[src/rtl/out_display.sv]
// Three-digit decimal display driver: latches an 8-bit value, converts it to BCD with a
// sequential double-dabble engine and scans it onto a multiplexed 7-segment display.
module out_display #(
   parameter int unsigned SCAN_DIV = 50000,
   parameter bit          LZB      = 1'b1
) (
   input  logic        clk,
   input  logic        clr,
   input  logic [7:0]  data_in,
   input  logic        load,
   output logic        busy,
   output logic [11:0] bcd,
   output logic [2:0]  an,
   output logic [6:0]  seg
);

   typedef enum logic [1:0] {IDLE, CONV, DONE} state_t;

   state_t      state_q, state_d;
   logic [19:0] sh_q, sh_d;
   logic [2:0]  iter_q, iter_d;
   logic [7:0]  pend_q, pend_d;
   logic        pend_v_q, pend_v_d;
   logic [11:0] bcd_q, bcd_d;
   logic [15:0] presc_q, presc_d;
   logic [1:0]  idx_q, idx_d;
   logic [2:0]  an_q, an_d;
   logic [6:0]  seg_q, seg_d;
   logic [3:0]  nib;
   logic        blank;

   // One double-dabble iteration: adjust each BCD nibble >= 5 by +3, then shift left.
   function automatic logic [19:0] dd_step(input logic [19:0] s);
      logic [19:0] t;
      t = s;
      for (int k = 0; k < 3; k++) begin
         if (t[8+4*k +: 4] >= 4'd5) t[8+4*k +: 4] = t[8+4*k +: 4] + 4'd3;
      end
      return {t[18:0], 1'b0};
   endfunction

   function automatic logic [6:0] glyph(input logic [3:0] d);
      case (d)
         4'd0:    glyph = 7'h40;
         4'd1:    glyph = 7'h79;
         4'd2:    glyph = 7'h24;
         4'd3:    glyph = 7'h30;
         4'd4:    glyph = 7'h19;
         4'd5:    glyph = 7'h12;
         4'd6:    glyph = 7'h02;
         4'd7:    glyph = 7'h78;
         4'd8:    glyph = 7'h00;
         4'd9:    glyph = 7'h10;
         default: glyph = 7'h7F;
      endcase
   endfunction

   // Conversion FSM; a load arriving on the DONE edge outranks an older pending value.
   always_comb begin
      state_d  = state_q;
      sh_d     = sh_q;
      iter_d   = iter_q;
      pend_d   = pend_q;
      pend_v_d = pend_v_q;
      bcd_d    = bcd_q;
      case (state_q)
         IDLE: begin
            if (load) begin
               sh_d    = {12'd0, data_in};
               iter_d  = 3'd0;
               state_d = CONV;
            end
         end
         CONV: begin
            sh_d   = dd_step(sh_q);
            iter_d = iter_q + 3'd1;
            if (iter_q == 3'd7) state_d = DONE;
            if (load) begin
               pend_d   = data_in;
               pend_v_d = 1'b1;
            end
         end
         DONE: begin
            bcd_d    = sh_q[19:8];
            pend_v_d = 1'b0;
            iter_d   = 3'd0;
            if (load) begin
               sh_d    = {12'd0, data_in};
               state_d = CONV;
            end else if (pend_v_q) begin
               sh_d    = {12'd0, pend_q};
               state_d = CONV;
            end else begin
               state_d = IDLE;
            end
         end
         default: state_d = IDLE;
      endcase
   end

   // Scan runs freely; an/seg are computed from next-state values so they change on the
   // same edge as the digit index or the displayed value.
   always_comb begin
      presc_d = presc_q + 16'd1;
      idx_d   = idx_q;
      if (presc_q == 16'(SCAN_DIV - 1)) begin
         presc_d = 16'd0;
         idx_d   = (idx_q == 2'd2) ? 2'd0 : idx_q + 2'd1;
      end
      nib   = bcd_d[3:0];
      blank = 1'b0;
      an_d  = 3'b110;
      case (idx_d)
         2'd1: begin
            an_d  = 3'b101;
            nib   = bcd_d[7:4];
            blank = LZB && (bcd_d[11:8] == 4'd0) && (bcd_d[7:4] == 4'd0);
         end
         2'd2: begin
            an_d  = 3'b011;
            nib   = bcd_d[11:8];
            blank = LZB && (bcd_d[11:8] == 4'd0);
         end
         default: ;
      endcase
      seg_d = blank ? 7'h7F : glyph(nib);
   end

   always_ff @(posedge clk or posedge clr) begin
      if (clr) begin
         state_q  <= IDLE;
         sh_q     <= 20'd0;
         iter_q   <= 3'd0;
         pend_q   <= 8'd0;
         pend_v_q <= 1'b0;
         bcd_q    <= 12'h000;
         presc_q  <= 16'd0;
         idx_q    <= 2'd0;
         an_q     <= 3'b110;
         seg_q    <= 7'h40;
      end else begin
         state_q  <= state_d;
         sh_q     <= sh_d;
         iter_q   <= iter_d;
         pend_q   <= pend_d;
         pend_v_q <= pend_v_d;
         bcd_q    <= bcd_d;
         presc_q  <= presc_d;
         idx_q    <= idx_d;
         an_q     <= an_d;
         seg_q    <= seg_d;
      end
   end

   assign busy = (state_q != IDLE);
   assign bcd  = bcd_q;
   assign an   = an_q;
   assign seg  = seg_q;

endmodule

[config.mk]
export PLATFORM = ihp-sg13g2
export DESIGN_NAME = out_display
export DESIGN_NICKNAME = d
export VERILOG_FILES = /design/src/rtl/out_display.sv
export SDC_FILE = /design/constraint.sdc
export NUM_CORES = 1
export LEC_CHECK = 0
export ABC_AREA = 0
export BUFFER_PORTS_ARGS = -buffer_cell sg13g2_buf_2
export CORE_UTILIZATION = 47
export DETAILED_ROUTE_END_ITERATION = 7
export PLACE_DENSITY_LB_ADDON = 0.3
export SYNTH_ARGS = -nofsm -noshare
export SYNTH_HDL_FRONTEND = slang
export SYNTH_SLANG_ARGS = --single-unit
export TNS_END_PERCENT = 50
[constraint.sdc]
create_clock -name clk -period 1.9 [get_ports clk]
set_input_delay 0.38 -clock clk [delete_from_list [all_inputs] [get_ports clk]]
set_output_delay 0.38 -clock clk [all_outputs]
set_load 0.02 [all_outputs]
==> flow_summary.ini, run 1 <==
[status]
outcome = finished with violations
violations = fanout limit

[synth]
syn_area_per_cell_um2 = 17.5
synthesis.nets = 406
yosysWarnings = 1
synth_comb_area_leader = simple AND/OR/NAND/NOR gates
synth-simple-area-share = 0.184
ys_seq_elements = 74
synth_xor_area_frac = 0.0399
synth_ff_type = dfrbpq_1
syn-cell-area_um2 = 6920
synth_compound_area_frac = 0.109
synth_cells = 395
synth.area.mux_share = 0.0918
yosysSeqAreaShare = 0.524
yosysUniqueCellTypes = 30

[global_route]
antenna_found_initial = 0
use_metal2 = 0.163
grt_pass1_wl_um = 18200
first_global_vias = 3056
gr-usage-metal4 = 0
grt_max_degree = 17
use_metal3 = 0.101
grt_overflow = 0
top_usage_layer = Metal2
grt.total_usage = 0.0644

[timing]
min_period_ps = 1770
tns_ps = 0
fin_ws_ps = 130
maxSlewViolCount = 0
finalSetupViolations = 0
drv_fanout = 1
tightestPinTransition_ps = 445
max_clock_freq_mhz = 565
post-route-period-util = 0.932
whs_ps = 249
max_slew_margin = 0.823
skew_ps = 7.82
hold_violations = 0

[route]
drt-total-wl_um = 10800
drc = 0
vias = 2954
viasPerCell = 6.23
ant_nets = 0
wl_per_cell_um = 22.9
dr.first_iter.drc_count = 205
dr.pass1.iters = 4

[cells_and_area]
multi_input_area_um2 = 2940
diodes = 0
final_common_cell = dfrbpq_1
nFillCells = 774
nets = 481
regArea_um2 = 3630
final_cell_mix = 74 x dfrbpq_1, 41 x nor2_1, 39 x buf_1
final_area_um2 = 7760
area_growth_pct = 12.2
drive_above_1_share = 0.129

[floorplanning]
start_util = 0.488
fp.coreArea_um2 = 14200
die_h_um = 156
taps = 0
die_x_um = 156
rows = 31
die_area_um2 = 24400
io_pins = 34

[clock_tree]
cts_tree = done
cts_buffer_depth = 2
insertion_delay_ps = 330
hold_buffers = 0
cts_max_level = 4
cts-root-buf = buf_4
cts.sinks = 74
cts_buffers = 17
clkTransAtPathRegs_ps = 30

[critical_path]
path_max_fanout = 8
end_kind = register
crit_type = register to register
worstPathArrival_ps = 1990
cp.required_ps = 2120
start_kind = register

[power_and_ir_drop]
vdd_ir_drop_max_v = 0.0102
p_leak_nw = 445
p_total_mw = 5.39
power_density_nw_per_um2 = 695

[placed_design]
place_hpwl_um = 8200
post_dp_cell_area_um2 = 7300
place.gp.congestion = 0.451
io_buffers = 33
pre_cts_ws_ps = 43.7

[run]
drv_cap = 0

[worst_hold_path]
min_path_type = input port to register
[metal layers]
metal,share of wire,wire length [um],vias up
Metal2,0.52,5690,1327
Metal1,-,-,1573
Metal4,0.030,327,0
Metal5,0,0,-
Metal3,0.45,4830,54
[cells by family (layout without fill, tap and decap cells)]
kind of cell,Yosys count,after routing
buffers and inverters,44,123
muxes,35,35
and+or+nand+nor,146,146
DFF,74,74
xor gates and xnor gates,19,19
AOI/OAI and AO/OA,77,77
[worst paths after layout]
check                      cells after the start  slack [ps]       start         to
max                                           10         130  presc_q[0]     seg[0]
min                                            3         250        load   pend_v_q
max reg2reg                                   10         130  presc_q[0]     seg[0]
min reg2reg                                    2         290    pend_v_q   pend_v_q
max in group asynchronous                      4        1060         clr   sh_q[18]
min in group asynchronous                      3         560         clr  pend_q[0]
[cells in the mapped netlist, drive strengths merged, types with 10 or more instances]
| library cell | instances | share of area |
|---|---|---|
| buf | 23 | 0.035 |
| xnor2 | 11 | 0.023 |
| o21ai | 33 | 0.043 |
| dfrbpq | 74 | 0.52 |
| inv | 21 | 0.017 |
| nor2 | 41 | 0.043 |
| nor2b | 15 | 0.020 |
| nand2 | 28 | 0.030 |
| mux2 | 35 | 0.092 |
| nand3 | 14 | 0.018 |
| nor3 | 10 | 0.013 |
| a21oi | 23 | 0.030 |
| a22oi | 13 | 0.020 |
[through the flow]
stage / instances / utilization
2_1_floorplan: 395 / -
3_3_place_gp: 448 / 0.515
3_5_place_dp: 448 / 0.515
4_1_cts: 471 / 0.545
5_1_grt: 474 / 0.548
6_report: 474 / 0.548
[what timing repair did]
item	in CTS	in global routing
endpoints found under the setup margin	0	6
resized for setup	0	3
setup buffers	0	3
endpoints found under the hold margin	0	0
[worst max-delay path, stage by stage, from the launching register on]
cell      delay, ps
dfrbpq_1        220
and4_2          210
nand4_1         170
or2_2           220
buf_1           140
a21o_1          130
or4_1           220
buf_2           130
nand2b_1         50
a22oi_1          60
or2_1           110
[area by class of cell]
type / instances / share of cell area
flip-flops and latches: 74 / 0.467
multi-input cells: 277 / 0.379
repair buffers: 79 / 0.0846
clock buffers: 17 / 0.0505
inverters: 21 / 0.0147
clock inverters: 6 / 0.00421
[sequential cells by signal (all words and copies together) (netlist names)]
name      cells
pend_q        8
pend_v_q      1
an            3
state_q       2
bcd          12
sh_q         20
iter_q        3
idx_q         2
seg           7
presc_q      16
[power breakdown]
part,switching (mW),total (mW),internal [mW]
Clock,0.405,1.05,0.643
Combinational,0.738,1.40,0.663
Sequential,0.206,2.94,2.74
Total,1.35,5.39,4.04
Power figures use the tool's default switching activity.
==> inputs of run 2 (changes only) <==
--- a/config.mk
+++ b/config.mk
@@ -7,7 +7,7 @@
 export LEC_CHECK = 0
 export ABC_AREA = 0
 export BUFFER_PORTS_ARGS = -buffer_cell sg13g2_buf_2
-export CORE_UTILIZATION = 47
+export CORE_UTILIZATION = 53
 export DETAILED_ROUTE_END_ITERATION = 7
 export PLACE_DENSITY_LB_ADDON = 0.3
 export SYNTH_ARGS = -nofsm -noshare
==> flow_summary.ini, run 2 (synthesis gave the netlist of run 1 again) <==
[critical_path]
slowest_stage = or4_1
start_kind = register
crit_family = simple AND/OR/NAND/NOR gates
critical_path_buf_inv_count = 2
worstRegToRegCells = 10
cp.required_ps = 2100
path_max_fanout = 8
startpoint = presc_q[0]
path_depth = 10
worstPathArrival_ps = 1960
r2r_start = presc_q[0]
crit_type = register to register
crit_path_cell_trace = and4_1 > nand4_1 > or2_2 > buf_8 > a21o_1 > or4_1 > buf_1 > nor2_1 > nor3_1 > o21ai_1
max_stage_delay_ps = 300
end_kind = register

[clock_tree]
cts_max_level = 4
cts_buffers = 17
cts.sinks = 74
insertion_delay_ps = 330
cts_buffer_depth = 2
cts-root-buf = buf_4
hold_buffers = 0
clkTransAtPathRegs_ps = 40
cts_tree = done

[cells_and_area]
fin_util = 0.628
area_growth_pct = 13.2
fin_cells = 482
nFillCells = 637
final_area_um2 = 7830
final_common_cell = dfrbpq_1
largest-register = sh_q
nets = 489
drive_above_1_share = 0.122
final_cell_mix = 74 x dfrbpq_1, 48 x buf_1, 41 x nor2_1
diodes = 0
largest_reg_flops = 20

[power_and_ir_drop]
combPwrFrac = 0.262
p_sw_mw = 1.34
share_seq_of_total_power = 0.545
power_density_nw_per_um2 = 689
p_leak_nw = 335
share_clk_of_total_power = 0.193
p_int_mw = 4.05
vdd_ir_drop_max_v = 0.00544
netSwitchingFraction = 0.249

[global_route]
antenna_found_initial = 0
grt.total_usage = 0.0686
first_global_vias = 2957
grt_max_degree = 17
grt_pass1_wl_um = 17400
grt_overflow = 0

[timing]
fin_ws_ps = 140
finalSetupViolations = 0
max_clock_freq_mhz = 568
post-route-period-util = 0.926
skew_ps = 4.90
grt_setup_unrepaired = no
tightestPinTransition_ps = 435
drv_fanout = 1
hold_violations = 0
max_slew_margin = 0.827
min_period_ps = 1760
maxSlewViolCount = 0
tns_ps = 0

[route]
vias = 2988
wl_per_cell_um = 22.3
dr.first_iter.drc_count = 172
drt-total-wl_um = 10700
drc = 0
ant_nets = 0
viasPerCell = 6.20
metal4_length_um = 260
wl_metal3_um = 4700
dr.pass1.iters = 4
metal2_length_um = 5770

[floorplanning]
die_h_um = 149
taps = 0
start_util = 0.555
fp.coreArea_um2 = 12500
io_pins = 34
die_x_um = 149
die_area_um2 = 22300
rows = 29

[placed_design]
place_hpwl_um = 8170
post_dp_cell_area_um2 = 7330
place_inst = 451
place.gp.congestion = 0.468
pre_cts_ws_ps = 98.6
io_buffers = 33

[run]
drv_cap = 0

[worst_hold_path]
hold_start = data_in[2]
min_path_type = input port to register
whs_path_depth = 2

[status]
outcome = finished with violations
violations = fanout limit
run 2: cell count changes in the layout (fill, tap and decap cells not counted):
cell,before,now
and4_2,1,0
buf_2,38,36
buf_1,39,48
and4_1,0,1
buf_8,16,17
run 2: through the flow:
| step | hold WS (ps) | power (mW) |
|---|---|---|
| final | 258 | 5.40 |
| after global routing | 224 | 5.69 |
| after CTS | 238 | 5.40 |
| after detailed placement | 279 | 4.34 |
| after global placement | 275 | 4.30 |
| after floorplan | 264 | 3.95 |
run 2: final timing paths:
path / end / slack [ps]
max: seg[5] / 140
min: pend_q[2] / 260
max reg2reg: seg[5] / 140
min reg2reg: sh_q[7] / 290
max in group asynchronous: an[0] / 1120
min in group asynchronous: sh_q[0] / 480
run 2: timing repair:
item | in CTS | in global routing
gates resized for setup | 0 | 3
hold endpoints to repair | 0 | 0
endpoints found under the setup margin | 0 | 7
setup buffers | 0 | 8
run 2: layout make-up:
class / count / area [um^2] / share of cell area
Clock inverter: 6 / 32.7 / 0.00417
Sequential cell: 74 / 3630 / 0.463
Multi-Input combinational cell: 277 / 2940 / 0.375
Inverter: 21 / 114 / 0.0146
Timing Repair Buffer: 87 / 728 / 0.0929
Clock buffer: 17 / 392 / 0.0500
run 2: power by group through the flow:
stage	sequential (mW)	clock, mW	combinational (mW)
floorplan	3.00	0	0.955
global placement	2.96	0	1.34
detailed placement	2.97	0	1.38
CTS	2.95	1.07	1.38
global route	2.99	1.13	1.57
finish	2.94	1.04	1.41
run 2: metal layers:
layer | track usage | share of wire
Metal2 | 0.168 | 0.54
Metal3 | 0.112 | 0.44
Metal4 | 0.000414 | 0.024
Metal5 | 0 | 0.0015
==> inputs of run 3 (changes only) <==
--- a/config.mk
+++ b/config.mk
@@ -7,7 +7,8 @@
 export LEC_CHECK = 0
 export ABC_AREA = 0
 export BUFFER_PORTS_ARGS = -buffer_cell sg13g2_buf_2
-export CORE_UTILIZATION = 53
+export CORE_MARGIN = 25
+export CORE_UTILIZATION = 25
 export DETAILED_ROUTE_END_ITERATION = 7
 export PLACE_DENSITY_LB_ADDON = 0.3
 export SYNTH_ARGS = -nofsm -noshare
==> flow_summary.ini, run 3 (synthesis gave the netlist of run 1 again) <==
[status]
outcome = finished with violations
violations = fanout limit

[global_route]
grt_overflow = 0
grt.total_usage = 0.0354
grt_max_degree = 17
grt_pass1_wl_um = 19000
antenna_found_initial = 0
first_global_vias = 2951

[floorplanning]
die_x_um = 216
io_pins = 34
rows = 43
die_h_um = 216
die_area_um2 = 46800
fp.coreArea_um2 = 26900
start_util = 0.257
taps = 0

[cells_and_area]
fin_util = 0.302
final_common_cell = dfrbpq_1
drive_above_1_share = 0.122
area_growth_pct = 17.4
final_cell_mix = 74 x dfrbpq_1, 41 x nor2_1, 41 x buf_1
diodes = 0
largest-register = sh_q
nFillCells = 1791
largest_reg_flops = 20
nets = 482

[route]
dr.first_iter.drc_count = 226
metal4_length_um = 107
ant_nets = 0
metal2_length_um = 6690
wl_metal3_um = 5240
viasPerCell = 6.16
drc = 0
dr.pass1.iters = 4
vias = 2924
drt-total-wl_um = 12000
wl_per_cell_um = 25.3

[critical_path]
cp.required_ps = 2080
worstRegToRegCells = 10
crit_end = seg[5]
r2r-end = seg[5]
crit_type = register to register
start_kind = register
end_kind = register
reg2reg_slack_ps = 150
worstPathArrival_ps = 1930
startpoint = presc_q[0]
r2r_start = presc_q[0]
path_max_fanout = 8

[placed_design]
place.gp.congestion = 0.482
io_buffers = 33
place_hpwl_um = 9070

[clock_tree]
cts_max_level = 4
cts_buffers = 17
hold_buffers = 0
cts_tree = done
cts.sinks = 74
insertion_delay_ps = 300
clkTransAtPathRegs_ps = 30
cts-root-buf = buf_8
cts_buffer_depth = 2

[timing]
max_slew_margin = 0.873
grt_setup_unrepaired = no
skew_ps = 9.68
post-route-period-util = 0.923
tightestPinTransition_ps = 318
maxSlewViolCount = 0
drv_fanout = 1
min_period_ps = 1750
hold_violations = 0
tns_ps = 0
max_clock_freq_mhz = 570
finalSetupViolations = 0

[worst_hold_path]
min_path_type = register to register

[power_and_ir_drop]
p_leak_nw = 1220
power_density_nw_per_um2 = 759
p_total_mw = 6.16
vdd_ir_drop_max_v = 0.00887

[run]
drv_cap = 0
-- run 3: cell count changes in the layout (fill, tap and decap cells not counted) --
cell / change
buf_8: -16
buf_4: -1
or2_1: +1
or2_2: -1
buf_16: +16
buf_2: +1
buf_1: -7
-- run 3: report_power, final --
part / switching (mW) / internal, mW
logic: 0.750 / 0.664
registers: 0.214 / 2.74
clock network: 0.523 / 1.27
-- run 3: repair_timing --
item                                    CTS  global route
setup buffers                             0             6
endpoints found under the setup margin    0             6
resized for setup                         0             1
endpoints found under the hold margin     0             0
-- run 3: final cells by class --
cell class | count | area, um^2 | share of cell area
timing repair buffer | 80 | 662 | 0.0815
sequential | 74 | 3630 | 0.446
clock inverter | 6 | 32.7 | 0.00402
inverter | 21 | 114 | 0.0141
clock buffer | 17 | 749 | 0.0923
multi-input combinational | 277 | 2940 | 0.362
-- run 3: per-layer routing --
metal / vias to the layer above / part of all wire / global-route usage
Metal5: - / 0 / 0
Metal4: 0 / 0.0089 / 0
Metal3: 25 / 0.44 / 0.0552
Metal2: 1304 / 0.56 / 0.0903
Metal1: 1595 / - / -
-- run 3: metrics by stage --
stage | worst slack (ps) | hold WS (ps) | instances | area (um^2)
2_1_floorplan | 24.3 | 264 | 395 | 6920
3_3_place_gp | 140 | 276 | 446 | 7280
3_5_place_dp | 73.1 | 278 | 446 | 7280
4_1_cts | 72.9 | 271 | 469 | 8060
5_1_grt | 0.662 | 275 | 475 | 8120
6_report | 146 | 283 | 475 | 8120
-- run 3: critical path, cell delays in order (launching register included) --
cell and delay, ps:
dfrbpq_1 220, and4_1 190, nand4_1 150, or2_1 170, buf_1 150, a21oi_1 100
nand4_1 260, buf_2 180, nor2b_1 80, nor3_1 90, o21ai_1 60
-- run 3: worst min path at each step --
stage,startpoint,endpoint,slack [ps],cells after the start
2_1_floorplan,sh_q[7],sh_q[7],260,2
3_5_place_dp,sh_q[7],sh_q[7],280,2
6_report,sh_q[7],sh_q[7],280,2
3_3_place_gp,sh_q[7],sh_q[7],280,2
5_1_grt,data_in[6],pend_q[6],270,2
4_1_cts,data_in[4],pend_q[4],270,2
